==> src/rtl/peak_pkg.sv <==
// Shared types and defaults for the peak tracker: FSM state encoding and
// default window geometry.
package peak_pkg;

  localparam int unsigned DEF_WIDTH   = 8;
  localparam int unsigned DEF_COUNT_N = 16;

  typedef enum logic {
    ACCUM,
    HOLD
  } peak_state_t;

endpackage

==> src/rtl/peak_tracker_if.sv <==
// Sample-in / summary-out handshake bundle for the peak tracker.
interface peak_tracker_if import peak_pkg::*; #(
  parameter int unsigned WIDTH = DEF_WIDTH,
  parameter int unsigned IDX_W = $clog2(DEF_COUNT_N)
);

  logic             in_valid;
  logic             in_ready;
  logic [WIDTH-1:0] in_data;
  logic             out_valid;
  logic             out_ready;
  logic [WIDTH-1:0] out_max;
  logic [WIDTH-1:0] out_min;
  logic [IDX_W-1:0] out_max_idx;
  logic [IDX_W-1:0] out_min_idx;
  logic [WIDTH-1:0] out_range;

  modport master (
    output in_valid, in_data, out_ready,
    input  in_ready, out_valid, out_max, out_min, out_max_idx, out_min_idx, out_range
  );

  modport slave (
    input  in_valid, in_data, out_ready,
    output in_ready, out_valid, out_max, out_min, out_max_idx, out_min_idx, out_range
  );

endinterface

==> src/rtl/mag_compare.sv <==
// Unsigned magnitude comparator: equality and strict a-greater-than-b.
module mag_compare import peak_pkg::*; #(
  parameter int unsigned WIDTH = DEF_WIDTH
) (
  input  logic [WIDTH-1:0] a,
  input  logic [WIDTH-1:0] b,
  output logic             eq,
  output logic             gt
);

  assign eq = (a == b);
  assign gt = (a > b);

endmodule

==> src/rtl/peak_tracker.sv <==
// Windowed max/min tracker: accumulates COUNT_N samples, then holds the
// summary (extremes, first-occurrence indices, range) until it is consumed.
module peak_tracker import peak_pkg::*; #(
  parameter  int unsigned WIDTH   = DEF_WIDTH,
  parameter  int unsigned COUNT_N = DEF_COUNT_N,
  localparam int unsigned IDX_W   = $clog2(COUNT_N)
) (
  input  logic           clk,
  input  logic           rst,
  input  logic           clear,
  peak_tracker_if.slave  bus
);

  localparam logic [IDX_W-1:0] LAST_IDX = IDX_W'(COUNT_N - 1);

  peak_state_t      state_q, state_d;
  logic [IDX_W-1:0] cnt_q, cnt_d;
  logic [WIDTH-1:0] max_q, max_d;
  logic [WIDTH-1:0] min_q, min_d;
  logic [IDX_W-1:0] max_idx_q, max_idx_d;
  logic [IDX_W-1:0] min_idx_q, min_idx_d;
  logic [WIDTH-1:0] range_q, range_d;

  logic max_eq, max_gt, min_eq, min_gt;
  logic accept;

  mag_compare #(.WIDTH(WIDTH)) u_cmp_max (
    .a (bus.in_data),
    .b (max_q),
    .eq(max_eq),
    .gt(max_gt)
  );

  mag_compare #(.WIDTH(WIDTH)) u_cmp_min (
    .a (bus.in_data),
    .b (min_q),
    .eq(min_eq),
    .gt(min_gt)
  );

  assign bus.in_ready    = (state_q == ACCUM) && !rst;
  assign bus.out_valid   = (state_q == HOLD);
  assign bus.out_max     = max_q;
  assign bus.out_min     = min_q;
  assign bus.out_max_idx = max_idx_q;
  assign bus.out_min_idx = min_idx_q;
  assign bus.out_range   = range_q;

  assign accept = bus.in_valid && bus.in_ready;

  // Next-state: clear overrides both handshakes; ties never move an index.
  always_comb begin
    state_d   = state_q;
    cnt_d     = cnt_q;
    max_d     = max_q;
    min_d     = min_q;
    max_idx_d = max_idx_q;
    min_idx_d = min_idx_q;
    range_d   = range_q;

    if (clear) begin
      state_d = ACCUM;
      cnt_d   = '0;
    end else begin
      unique case (state_q)
        ACCUM: begin
          if (accept) begin
            if (cnt_q == '0) begin
              max_d     = bus.in_data;
              min_d     = bus.in_data;
              max_idx_d = '0;
              min_idx_d = '0;
            end else begin
              if (max_gt && !max_eq) begin
                max_d     = bus.in_data;
                max_idx_d = cnt_q;
              end
              if (!min_gt && !min_eq) begin
                min_d     = bus.in_data;
                min_idx_d = cnt_q;
              end
            end
            cnt_d = cnt_q + IDX_W'(1);
            if (cnt_q == LAST_IDX) begin
              state_d = HOLD;
              cnt_d   = '0;
              range_d = max_d - min_d;
            end
          end
        end
        HOLD: begin
          if (bus.out_ready) state_d = ACCUM;
        end
        default: state_d = ACCUM;
      endcase
    end
  end

  always_ff @(posedge clk) begin
    if (rst) begin
      state_q   <= ACCUM;
      cnt_q     <= '0;
      max_q     <= '0;
      min_q     <= '0;
      max_idx_q <= '0;
      min_idx_q <= '0;
      range_q   <= '0;
    end else begin
      state_q   <= state_d;
      cnt_q     <= cnt_d;
      max_q     <= max_d;
      min_q     <= min_d;
      max_idx_q <= max_idx_d;
      min_idx_q <= min_idx_d;
      range_q   <= range_d;
    end
  end

endmodule

==> src/flat_wrapper.sv <==
// flat-port wrapper written by rule: the top's interface ports become plain ports
module peak_tracker_flat import peak_pkg::*;
#(
  parameter  int unsigned WIDTH   = DEF_WIDTH,
  parameter  int unsigned COUNT_N = DEF_COUNT_N,
  localparam int unsigned IDX_W   = $clog2(COUNT_N)
)
  (clk, rst, clear, bus_in_valid, bus_in_data, bus_out_ready, bus_in_ready, bus_out_valid, bus_out_max, bus_out_min, bus_out_max_idx, bus_out_min_idx, bus_out_range);
  peak_tracker_if #(.WIDTH(WIDTH), .IDX_W(($clog2(COUNT_N)))) bus_i ();
  input  logic clk;
  input  logic rst;
  input  logic clear;
  input wire logic [$bits(bus_i.in_valid)-1:0] bus_in_valid;
  input wire logic [$bits(bus_i.in_data)-1:0] bus_in_data;
  input wire logic [$bits(bus_i.out_ready)-1:0] bus_out_ready;
  output wire logic [$bits(bus_i.in_ready)-1:0] bus_in_ready;
  output wire logic [$bits(bus_i.out_valid)-1:0] bus_out_valid;
  output wire logic [$bits(bus_i.out_max)-1:0] bus_out_max;
  output wire logic [$bits(bus_i.out_min)-1:0] bus_out_min;
  output wire logic [$bits(bus_i.out_max_idx)-1:0] bus_out_max_idx;
  output wire logic [$bits(bus_i.out_min_idx)-1:0] bus_out_min_idx;
  output wire logic [$bits(bus_i.out_range)-1:0] bus_out_range;
  assign bus_i.in_valid = bus_in_valid;
  assign bus_i.in_data = bus_in_data;
  assign bus_i.out_ready = bus_out_ready;
  assign bus_in_ready = bus_i.in_ready;
  assign bus_out_valid = bus_i.out_valid;
  assign bus_out_max = bus_i.out_max;
  assign bus_out_min = bus_i.out_min;
  assign bus_out_max_idx = bus_i.out_max_idx;
  assign bus_out_min_idx = bus_i.out_min_idx;
  assign bus_out_range = bus_i.out_range;
  peak_tracker #(.WIDTH(WIDTH), .COUNT_N(COUNT_N)) u_core (.clk(clk), .rst(rst), .clear(clear), .bus(bus_i));
endmodule
==> config.mk <==
export PLATFORM = ihp-sg13g2
export DESIGN_NAME = peak_tracker_flat
export DESIGN_NICKNAME = d
export VERILOG_FILES = /design/src/rtl/peak_pkg.sv /design/src/rtl/peak_tracker_if.sv /design/src/rtl/mag_compare.sv /design/src/rtl/peak_tracker.sv /design/src/flat_wrapper.sv
export SDC_FILE = /design/constraint.sdc
export NUM_CORES = 1
export LEC_CHECK = 0
export BUFFER_PORTS_ARGS = -buffer_cell sg13g2_buf_2
export CORE_MARGIN = 24
export CORE_UTILIZATION = 55
export CTS_CLUSTER_SIZE = 5
export DETAILED_ROUTE_END_ITERATION = 10
export PLACE_DENSITY = 0.84
export SLEW_MARGIN = 20
export SYNTH_ARGS = -nofsm -noshare
export SYNTH_HDL_FRONTEND = slang
export SYNTH_HIERARCHICAL = 1
export SYNTH_SLANG_ARGS = --single-unit
==> constraint.sdc <==
create_clock -name clk -period 2.5 [get_ports clk]
set_input_delay 0.625 -clock clk [delete_from_list [all_inputs] [get_ports clk]]
set_output_delay 0.625 -clock clk [all_outputs]
set_load 0.1 [all_outputs]
==> results of run 1 <==
synth_stat cells (all sizes together):
library cell / instances / share of area, %
buf: 16 / 4.6
nand2b: 15 / 2.6
and4: 2 / 0.61
and2: 5 / 0.85
a21oi: 58 / 10
a21o: 4 / 0.95
o21ai: 24 / 4.1
dfrbpq: 37 / 34
mux2: 3 / 1.1
a22oi: 3 / 0.61
or4: 5 / 1.4
inv: 21 / 2.1
nand2: 62 / 8.6
xnor2: 24 / 6.5
xor2: 9 / 2.5
nor2: 28 / 4.0
a221oi: 12 / 3.3
tiehi: 1 / 0.14
nor3: 18 / 3.3
or2: 5 / 0.85
nor4: 8 / 2.0
or3: 2 / 0.48
nand3: 10 / 1.7
nand4: 7 / 1.4
nor2b: 12 / 2.1
metrics by stage:
stage	utilization, %	instances	setup slack, ps
2_1_floorplan	-	427	97.5
3_3_place_gp	69.4	540	-82.9
3_5_place_dp	69.4	540	-154
4_1_cts	71.0	552	99.2
5_1_grt	73.0	560	-96.2
6_report	73.0	560	67.5
kinds of logic (layout without fill, tap and decap cells):
group / Yosys count / after routing / synth area share, %
other: 1 / 37 / 0.136
and+or+nand+nor: 179 / 179 / 29.9
xor gates and xnor gates: 33 / 33 / 9.00
buffers and inverters: 37 / 170 / 6.75
AOI/OAI and AO/OA: 101 / 101 / 19.0
muxes: 3 / 3 / 1.06
DFF: 37 / 37 / 34.1
per-layer routing:
metal,wire length (um),share of wire (%),up-vias,GRT usage [%]
Metal4,983,7.6,10,0.213
Metal3,5010,39,200,11.0
Metal2,6980,54,1506,23.4
Metal1,-,-,1687,-
Metal5,30,0.23,-,0
flip-flops by register name, summed over array words and instances (netlist names):
name and flops:
u_core/bus.out_min 8, u_core/cnt_q 4, u_core/bus.out_valid 1, u_core/bus.out_min_idx 4
u_core/bus.out_max_idx 4, u_core/bus.out_range 8, u_core/bus.out_max 8
power groups by stage:
stage | Sequential, W | Combinational (W) | Clock [W]
final | 0.000821 | 0.000225 | 0.000285
after global routing | 0.000821 | 0.000245 | 0.000313
after CTS | 0.000820 | 0.000209 | 0.000290
after detailed placement | 0.000831 | 0.000208 | 0
after global placement | 0.000830 | 0.000200 | 0
after floorplan | 0.000857 | 0.000116 | 0
final cells by class:
class | count | area [sq um]
repair buffers | 137 | 1230
clock buffers | 9 | 131
clock inverters | 3 | 16.3
flip-flops and latches | 37 | 1810
multi-input cells | 316 | 3180
tie cells | 37 | 269
fillers | 456 | 2500
inverters | 21 | 114
timing repair:
| action | 4_1_cts | 5_1_grt |
|---|---|---|
| setup buffers | 0 | 8 |
| endpoints found under the setup margin | 0 | 5 |
| gates resized for setup | 0 | 20 |
| endpoints found under the hold margin | 0 | 0 |
worst max-delay path: stages:
cell and delay [ps]:
buf_8 60, xnor2_1 90, nand4_1 180, nor2b_1 120, o21ai_1 50, nand3_1 130, nor2b_2 140, nor3_2 210
a221oi_1 160, a21o_1 140, a221oi_1 230, buf_2 150, a21oi_2 70, xnor2_1 110, a21oi_1 80
path summary, 6_finish.rpt:
check / cells after the start / slack, ps / start / end
worst max-delay path: 15 / 70 / bus_in_data[0] / u_core/bus.out_range[5]
worst min-delay path: 2 / 310 / u_core/bus.out_max_idx[3] / u_core/bus.out_max_idx[3]
worst max register to register: 14 / 190 / u_core/bus.out_max[0] / u_core/bus.out_range[5]
worst min register to register: 2 / 310 / u_core/bus.out_max_idx[3] / u_core/bus.out_max_idx[3]
==> metrics.md, run 1 <==
| Metric | Value |
|---|---|
| NumNets Final | `572` |
| Measured slew at the worst slew-check pin | `386 ps` |
| Share of cells above drive strength 1 | `17.1%` |
| HPWL Detailed | `10200 um` |
| PnR Total Power | `0.00133 W` |
| Via density | `6.08` |
| Post-synthesis instance total | `391` |
| Ant. Diodes | `0` |
| Final hold slack | `305 ps` |
| DR DRC count | `0` |
| Latest clock arrival within the worst-skew pair | `230 ps` |
| Total Routing Usage GR | `8.28%` |
| Final setup vio count | `0` |
| Synth unique cells | `37` |
| Longest Clk Path Bufs | `2` |
| Status | `completed` |
| Vias in the first global route | `3151` |
| Critical Path RT | `2600 ps` |
| Initial Util | `57.5%` |
| Crit. End Element | `register` |
| Fin area | `6760 sq um` |
| Initial antenna violation count | `0` |
| Global-route wire length before repair | `20400 um` |
| Hold_buf cts | `0` |
| Die W | `146 um` |
| Peak VDD IR | `2.58 mV` |
| Clk root buf | `buf_4` |
| Most frequent cells in the layout | `buf_1 (73), nand2_1 (60), buf_2 (55)` |
| Tmin final | `2430 ps` |
| Startpoint types | `primary input` |
| Power per standard cell area | `197 nW/um^2` |
| Post-detailed-route wirelength per cell | `23.2 um` |
| DP Area | `6420 sq um` |
| Net switching power figure | `0.000298 W` |
| Total wire length | `13000 um` |
| Final worst-path cycle share | `97.3%` |
| Pleak | `191 nW` |
| Iteration-0 DRC Markers | `346` |
| Syn avg cell area | `13.6 sq um` |
| Most common cell after layout, fill and taps aside | `buf_1` |
| CORE AREA | `9250 sq um` |
| Antenna Violating Nets Remaining | `0` |
| Fmax | `411 MHz` |
| CP Max Fanout | `5` |
| Area growth from synthesis to layout | `27.0%` |
| Slew Viols, Final | `0` |
| Die height | `146 um` |
| Sink Count | `37` |
| GPL Wtd Cong | `0.494` |
| Switching Share | `22.4%` |
| Clock network power share | `21.4%` |
| Port-buffer cells | `46` |
| Die ar. | `21400 sq um` |
| TNS Setup | `0 ps` |
| N_taps | `0` |
| Sequential power share | `61.6%` |
| CTS buffer count | `9` |
| Slew HR | `84.6%` |
| Power Internal | `0.00103 W` |
| Worst Setup Path Type | `in -> reg` |
| CP Data Arrival Time | `2540 ps` |
| Combinational share of power | `16.9%` |
| Largest net degree at the start of global routing | `9` |
| Max Cap Violations | `0` |
| Clk_skew | `7.57 ps` |
| Post-synthesis register bit count | `37` |
| Vias | `3403` |
| IO Pins | `47` |
| CTS tree | `done` |
| Gr ovfl total | `0` |
| Clock transition at path regs | `40 ps` |
| H-tree depth | `3` |
| Final hold violations | `0` |
| RSZ-0062 raised after global routing | `true` |
| Worst Hold Class | `reg -> reg` |
| FP Rows | `25` |
| Synthesized area | `5320 sq um` |
| Initial DRT Pass Iterations | `5` |
| Warnings, synthesis | `6` |
| Post-synthesis sequential area ratio | `34.1%` |
| Max-fanout violation count | `0` |
No activity file was read; power rests on OpenSTA's default activity.
==> inputs of run 2 (changes only) <==
==> constraint.sdc (replaced) <==
create_clock -name clk -period 2.5 [get_ports clk]
set_input_delay 0.5 -clock clk [delete_from_list [all_inputs] [get_ports clk]]
set_output_delay 0.5 -clock clk [all_outputs]
set_load 0.1 [all_outputs]
==> run 2 against run 1 <==
  * Critical path depth stayed put
  * Final cell count shrank 7.0%
  * Combinational power fell by 11%
  * Sequential cell count unchanged
  * Wire length decreased by 11%
  * Via count fell by 6.6%
  * Critical endpoint is now u_core/bus.out_range[6]
  * Highest routed layer unchanged
==> metrics.md, run 2 (synthesis results as in run 1) <==
| Metric | Value |
|---|---|
| Status | `completed` |
| Longest Clk Path Bufs | `2 (unchanged)` |
| PnR Total Power | `0.00130 W (-2.4%)` |
| Ant. Diodes | `0 (unchanged)` |
| Final setup vio count | `0 (unchanged)` |
| CP Data Arrival Time | `2470 ps (-70 ps)` |
| Initial antenna violation count | `0 (unchanged)` |
| Hold path cells | `2 (unchanged)` |
| CTS tree | `done` |
| Crit-path cells | `buf_2, nand2b_1, a21oi_1, a21oi_1, o21ai_1, nand3_1, nand2b_1, buf_1, nand3_1, a221oi_1, a21o_1, a221oi_1, a221oi_1, xor2_1, a21oi_1` |
| Pleak | `206 nW (+7.9%)` |
| CORE AREA | `9250 sq um (unchanged)` |
| Max Used Layer | `Metal5` |
| CP Max Fanout | `8 (+3)` |
| Clock transition at path regs | `50 ps (about the same)` |
| Share of cells above drive strength 1 | `14.2% (-2.9 points)` |
| Most common cell after layout, fill and taps aside | `nand2_1` |
| Most frequent cells in the layout | `nand2_1 (60), a21oi_1 (56), buf_1 (49)` |
| R2R setup slack | `250 ps (+60 ps)` |
| DR DRC count | `0 (unchanged)` |
| Gr ovfl total | `0 (unchanged)` |
| Measured slew at the worst slew-check pin | `376 ps (-9.47 ps)` |
| Post-CTS setup buffers | `0 (unchanged)` |
| Largest net degree at the start of global routing | `9 (unchanged)` |
| Hold_buf cts | `0 (unchanged)` |
| Max-fanout violation count | `0 (unchanged)` |
| Reg2reg path depth | `14 (unchanged)` |
| Final Util | `68.3% (-4.8 points)` |
| GPL Wtd Cong | `0.496 (+0.34%)` |
| Metal2 wire length | `6080 um (-13%)` |
| Worst Hold Class | `reg -> reg` |
| H-tree depth | `3 (unchanged)` |
| Via density | `6.10 (+0.38%)` |
| Final hold violations | `0 (unchanged)` |
| Post-detailed-route wirelength per cell | `22.1 um (-4.7%)` |
| Worst stage delay on the critical path | `230 ps (about the same)` |
| Worst r2r dst | `u_core/bus.out_range[6]` |
| Worst Setup Path Type | `in -> reg` |
| Global-route wire length before repair | `18400 um (-10%)` |
| Sink Count | `37 (unchanged)` |
| Clk root buf | `buf_4` |
| Die ar. | `21400 sq um (unchanged)` |
| Hold Path End | `u_core/bus.out_range[3]` |
| Slew HR | `85.0% (+0.38 points)` |
| Total wire length | `11500 um (-11%)` |
| Iteration-0 DRC Markers | `339 (-2.0%)` |
| HPWL Detailed | `9250 um (-9.5%)` |
| Fmax | `424 MHz (+3.1%)` |
| DR WL Metal4 | `734 um (-25%)` |
| Crit path launch | `bus_in_data[5]` |
| Routed wl Metal3 | `4680 um (-6.7%)` |
| Area growth from synthesis to layout | `18.7%` |
| Die W | `146 um (unchanged)` |
| Power per standard cell area | `206 nW/um^2 (+4.4%)` |
| Die height | `146 um (unchanged)` |
| Slew Viols, Final | `0 (unchanged)` |
| Max Cap Violations | `0 (unchanged)` |
| Initial DRT Pass Iterations | `5 (unchanged)` |
| Post-CTS sizing | `0 (unchanged)` |
| Startpoint types | `primary input` |
| Peak VDD IR | `2.43 mV (-5.9%)` |
| Tmin final | `2360 ps (-73.8 ps)` |
| Critical Path RT | `2610 ps (about the same)` |
| FP Rows | `25 (unchanged)` |
| HP Start | `u_core/bus.out_range[3]` |
| CTS buffer count | `9 (unchanged)` |
| N_taps | `0 (unchanged)` |
| RSZ-0062 raised after global routing | `false` |
| Final worst-path cycle share | `94.3% (-3.0 points)` |
| Worst r2r src | `u_core/bus.out_max[0]` |
| Antenna Violating Nets Remaining | `0 (unchanged)` |
| NumNets Final | `533 (-6.8%)` |
| Port-buffer cells | `46 (unchanged)` |
| Slowest CP cell | `a221oi_1` |
| Total Routing Usage GR | `7.42% (-0.86 points)` |
| Initial Util | `57.5% (unchanged)` |
| Vias in the first global route | `2929 (-7.0%)` |
| Vias | `3178 (-6.6%)` |
| Crit. End Element | `register` |
| Clk_skew | `7.57 ps (+0.00474 ps)` |
| Latest clock arrival within the worst-skew pair | `230 ps (about the same)` |
| IO Pins | `47 (unchanged)` |
-- run 2: worst max-delay path: cells and delay by family --
kind,cells,cell delay (ps)
XOR/XNOR,1,150
AO/OA/AOI/OAI,8,1120
buffers and inverters,2,260
AND/OR/NAND/NOR,4,450
-- run 2: metrics by stage --
stage                     worst slack (ps)  cells  TNS, ps  hold WS, ps  instance area (sq um)
after detailed placement             -58.3    509     -113          288                   6170
after CTS                              193    521        0          300                   6310
after global routing                  4.64    521        0          316                   6320
after floorplan                        122    427        0          331                   5580
after global placement                26.3    509        0          284                   6170
final                                  141    521        0          297                   6320
-- run 2: area by class of cell --
class	count	area, sq um
multi-input cells	316	3140
fillers	506	2940
flip-flops and latches	37	1810
repair buffers	98	829
tie cells	37	269
clock buffers	9	131
inverters	21	114
clock inverters	3	16.3
-- run 2: layer usage --
| metal | vias up | track usage, % |
|---|---|---|
| Metal1 | 1609 | - |
| Metal3 | 169 | 10.5 |
| Metal4 | 5 | 0.0426 |
| Metal2 | 1395 | 20.3 |
| Metal5 | - | 0 |
-- run 2: power breakdown --
group          total, W  internal [W]  switching, W
Clock          0.000280      0.000135      0.000144
Sequential     0.000820      0.000810    0.00000999
Combinational  0.000200     0.0000701      0.000129
Total           0.00130       0.00102      0.000283
-- run 2: worst max path at each step --
stage / endpoint / slack (ps) / cells after the start
after floorplan: u_core/bus.out_range[6] / 120 / 13
after global placement: u_core/bus.out_range[6] / 30 / 15
after detailed placement: u_core/bus.out_range[6] / -60 / 15
after CTS: u_core/bus.out_range[6] / 190 / 15
after global routing: u_core/bus.out_range[7] / 5 / 15
final: u_core/bus.out_range[6] / 140 / 15
==> inputs of run 3 (changes only) <==
--- a/config.mk
+++ b/config.mk
@@ -11,8 +11,8 @@
 export CTS_CLUSTER_SIZE = 5
 export DETAILED_ROUTE_END_ITERATION = 10
 export PLACE_DENSITY = 0.84
+export SKIP_CTS_REPAIR_TIMING = 1
 export SLEW_MARGIN = 20
 export SYNTH_ARGS = -nofsm -noshare
 export SYNTH_HDL_FRONTEND = slang
-export SYNTH_HIERARCHICAL = 1
 export SYNTH_SLANG_ARGS = --single-unit
==> run 3 against run 2 <==
  * Sequential cell count did not move
  * Sequential power barely moved
  * Global-route usage rose by 0.52 points
  * Maximum frequency fell by 2.8%
  * Critical path depth rose by 1
  * Sequential share of layout area fell by 0.51 points
  * Clock power rose by 6%
  * Clock skew fell by 1.4 ps
  * Worst hold slack improved by 6.7 ps
  * Final area rose by 2.1%
  * First-iteration DRC count fell by 25%
  * Synthesized cell count fell by 2.0%
  * Critical path type unchanged
  * Critical endpoint is now u_core.bus.out_range[6]
  * Largest power group unchanged
==> metrics.md, run 3 <==
| Metric | Value |
|---|---|
| NumNets Final | `543 (+1.9%)` |
| Most frequent cells in the layout | `nand2_1 (71), buf_1 (67), buf_2 (53)` |
| PnR Total Power | `0.00138 W (+6.5%)` |
| Max-fanout violation count | `0 (unchanged)` |
| CORE AREA | `8710 sq um (-5.9%)` |
| Hold Path End | `u_core.bus.out_range[7]` |
| Initial antenna violation count | `0 (unchanged)` |
| CTS buffer count | `9 (unchanged)` |
| DR WL Metal4 | `780 um (+6.3%)` |
| Metal2 wire length | `6540 um (+7.6%)` |
| Vias in the first global route | `3132 (+6.9%)` |
| Area growth from synthesis to layout | `26.8%` |
| Synth unique cells | `29 (-22%)` |
| Setup ws final | `72.5 ps (-68.8 ps)` |
| Hold path cells | `2 (unchanged)` |
| Total Routing Usage GR | `7.94% (+0.52 points)` |
| Via density | `6.09 (-0.19%)` |
| Latest clock arrival within the worst-skew pair | `220 ps (about the same)` |
| Final hold violations | `0 (unchanged)` |
| Antenna Violating Nets Remaining | `0 (unchanged)` |
| Post-synth top flop | `dfrbpq_1` |
| Status | `completed` |
| Worst Setup Path Type | `in -> reg` |
| Critical Path RT | `2600 ps (about the same)` |
| Pleak | `174 nW (-15%)` |
| Global-route wire length before repair | `19600 um (+6.5%)` |
| Crit-path cells | `buf_4, inv_4, a221oi_1, buf_2, buf_1, a221oi_1, o21ai_1, nand4_1, buf_2, a21o_1, o21ai_1, a22oi_1, a21o_1, a221oi_1, xnor2_1, a21oi_1` |
| Post-synthesis sequential area ratio | `35.6% (+1.6 points)` |
| CP Max Fanout | `7 (-1)` |
| Clk root buf | `buf_4` |
| Startpoint types | `primary input` |
| Power per standard cell area | `215 nW/um^2 (+4.3%)` |
| Top cell by count, worst path | `a221oi_1` |
| Peak VDD IR | `2.43 mV (+0.33%)` |
| Sink Count | `37 (unchanged)` |
| Worst r2r src | `u_core.bus.out_max[5]` |
| Gr ovfl total | `0 (unchanged)` |
| GPL Wtd Cong | `0.494 (-0.30%)` |
| Worst stage delay on the critical path | `230 ps (about the same)` |
| IO Pins | `47 (unchanged)` |
| TNS Setup | `0 ps (unchanged)` |
| Buffers & Inverters on Critical Path | `5 (+3)` |
| Dpl cells | `508 (-0.20%)` |
| Initial DRT Pass Iterations | `5 (unchanged)` |
| Max Cap Violations | `0 (unchanged)` |
| Die height | `144 um (-1.5%)` |
| Ant. Diodes | `0 (unchanged)` |
| Synth area leaders | `dfrbpq_1 (36%), nand2_1 (10%), a21oi_1 (6.6%)` |
| Slew HR | `88.2% (+3.2 points)` |
| Fmax | `412 MHz (-2.8%)` |
| Total wire length | `12400 um (+7.5%)` |
| Largest net degree at the start of global routing | `9 (unchanged)` |
| Synth area leader | `dfrbpq_1` |
| Reg2reg path depth | `14 (unchanged)` |
| CP Data Arrival Time | `2520 ps (+50 ps)` |
| Post-synthesis instance total | `383 (-2.0%)` |
| Iteration-0 DRC Markers | `254 (-25%)` |
| Warnings, synthesis | `1 (-5)` |
| Worst r2r dst | `u_core.bus.out_range[6]` |
| Post-Layout Cell Count | `534 (+2.5%)` |
| HPWL Detailed | `9770 um (+5.7%)` |
| Most instantiated library cell after synthesis | `nand2_1` |
| Port-buffer cells | `46 (unchanged)` |
| Die W | `144 um (-1.5%)` |
| Clock transition at path regs | `40 ps (about the same)` |
| Syn avg cell area | `13.3 sq um (-2.4%)` |
| Post-synth top area share | `35.6% (+1.6 points)` |
| FILL cells | `419 (-17%)` |
| Initial Util | `58.4% (+0.93 points)` |
| Share of cells above drive strength 1 | `15.2% (+0.97 points)` |
| Post-place setup slack | `-98.7 ps (-40.3 ps)` |
| Crit. End Element | `register` |
| Final setup vio count | `0 (unchanged)` |
| Top delay family on crit path | `compound AO/OA/AOI/OAI gates` |
| Worst Hold Class | `reg -> reg` |
| CTS tree | `done` |
| Die ar. | `20800 sq um (-3.0%)` |
| DR DRC count | `0 (unchanged)` |
| Clk_skew | `6.20 ps (-1.37 ps)` |
| N_taps | `0 (unchanged)` |
| Final worst-path cycle share | `97.1% (+2.8 points)` |
| Measured slew at the worst slew-check pin | `297 ps (-79.7 ps)` |
| Post-synthesis register bit count | `37 (unchanged)` |
| Tmin final | `2430 ps (+68.8 ps)` |
| Routed wl Metal3 | `5070 um (+8.5%)` |
| HP Start | `u_core.bus.out_range[7]` |
| Slew Viols, Final | `0 (unchanged)` |
| Post-detailed-route wirelength per cell | `23.2 um (+4.9%)` |
| Synthesized area | `5090 sq um (-4.4%)` |
| Vias | `3251 (+2.3%)` |
| FP Rows | `24 (-4.0%)` |
| List of most frequent post-synthesis cells | `nand2_1 (73), a21oi_1 (37), dfrbpq_1 (37)` |
| H-tree depth | `3 (unchanged)` |
| Most common cell after layout, fill and taps aside | `nand2_1` |
| Longest Clk Path Bufs | `2 (unchanged)` |
| R2R setup slack | `170 ps (-80 ps)` |
| Slowest CP cell | `a221oi_1` |
==> run 3: cell types whose count changed in the layout (fill, tap and decap cells not counted), moves of 7 or more <==
cell	delta
buf_1	+18
a22oi_1	+12
xnor2_1	-14
a21oi_1	-22
a221oi_1	+7
nand3_1	-7
nand2_1	+11
==> run 3: kinds of logic after synthesis <==
family	share of synthesized area, %
muxes	2.85
buffers and inverters	5.21
AOI/OAI and AO/OA	22.0
other	0.143
xor gates and xnor gates	5.42
DFF	35.6
and+or+nand+nor	28.8
==> run 3: area by class of cell <==
cell class | instances | area, sq um | area share (%)
Timing Repair Buffer | 123 | 1070 | 16.6
Inverter | 17 | 99.8 | 1.55
Clock inverter | 3 | 16.3 | 0.253
Sequential cell | 37 | 1820 | 28.2
Tie cell | 37 | 269 | 4.16
Clock buffer | 12 | 152 | 2.36
Multi-Input combinational cell | 305 | 3030 | 46.9
==> run 3: per-stage QoR <==
stage / instance area [sq um] / hold slack (ps) / util (%)
after detailed placement: 6090 / 294 / 70.0
final: 6450 / 303 / 74.1
after CTS: 6260 / 305 / 71.9
after floorplan: 5360 / 312 / -
after global placement: 6090 / 288 / 70.0
after global routing: 6450 / 327 / 74.1
==> run 3: worst max path at each step <==
stage	endpoint	depth (start not counted)	slack (ps)	startpoint
global placement	u_core.bus.out_range[6]	15	-9	bus_in_data[1]
finish	u_core.bus.out_range[6]	16	70	bus_in_data[5]
floorplan	u_core.bus.out_range[6]	14	6	bus_in_data[4]
global route	u_core.bus.out_range[6]	15	-20	bus_in_data[5]
detailed placement	u_core.bus.out_range[6]	14	-100	bus_in_data[1]
CTS	u_core.bus.out_range[6]	14	140	bus_in_data[1]
==> run 3: power by group <==
| part | internal, W | switching [W] |
|---|---|---|
| clock | 0.000149 | 0.000148 |
| combinational | 0.000103 | 0.000163 |
| sequential | 0.000811 | 0.00000941 |
| total | 0.00106 | 0.000320 |
==> run 3: worst min-delay path: stages (launching register included) <==
cell and delay, ps:
dfrbpq_1 180, nand2_1 40, o21ai_1 50
==> run 3: layer usage <==
metal   vias to the layer above  share of wire [%]  GRT usage (%)
Metal1                     1634                  -              -
Metal4                        0                6.3          0.278
Metal5                        -                  0              0
Metal3                      158                 41           11.6
Metal2                     1459                 53           21.1
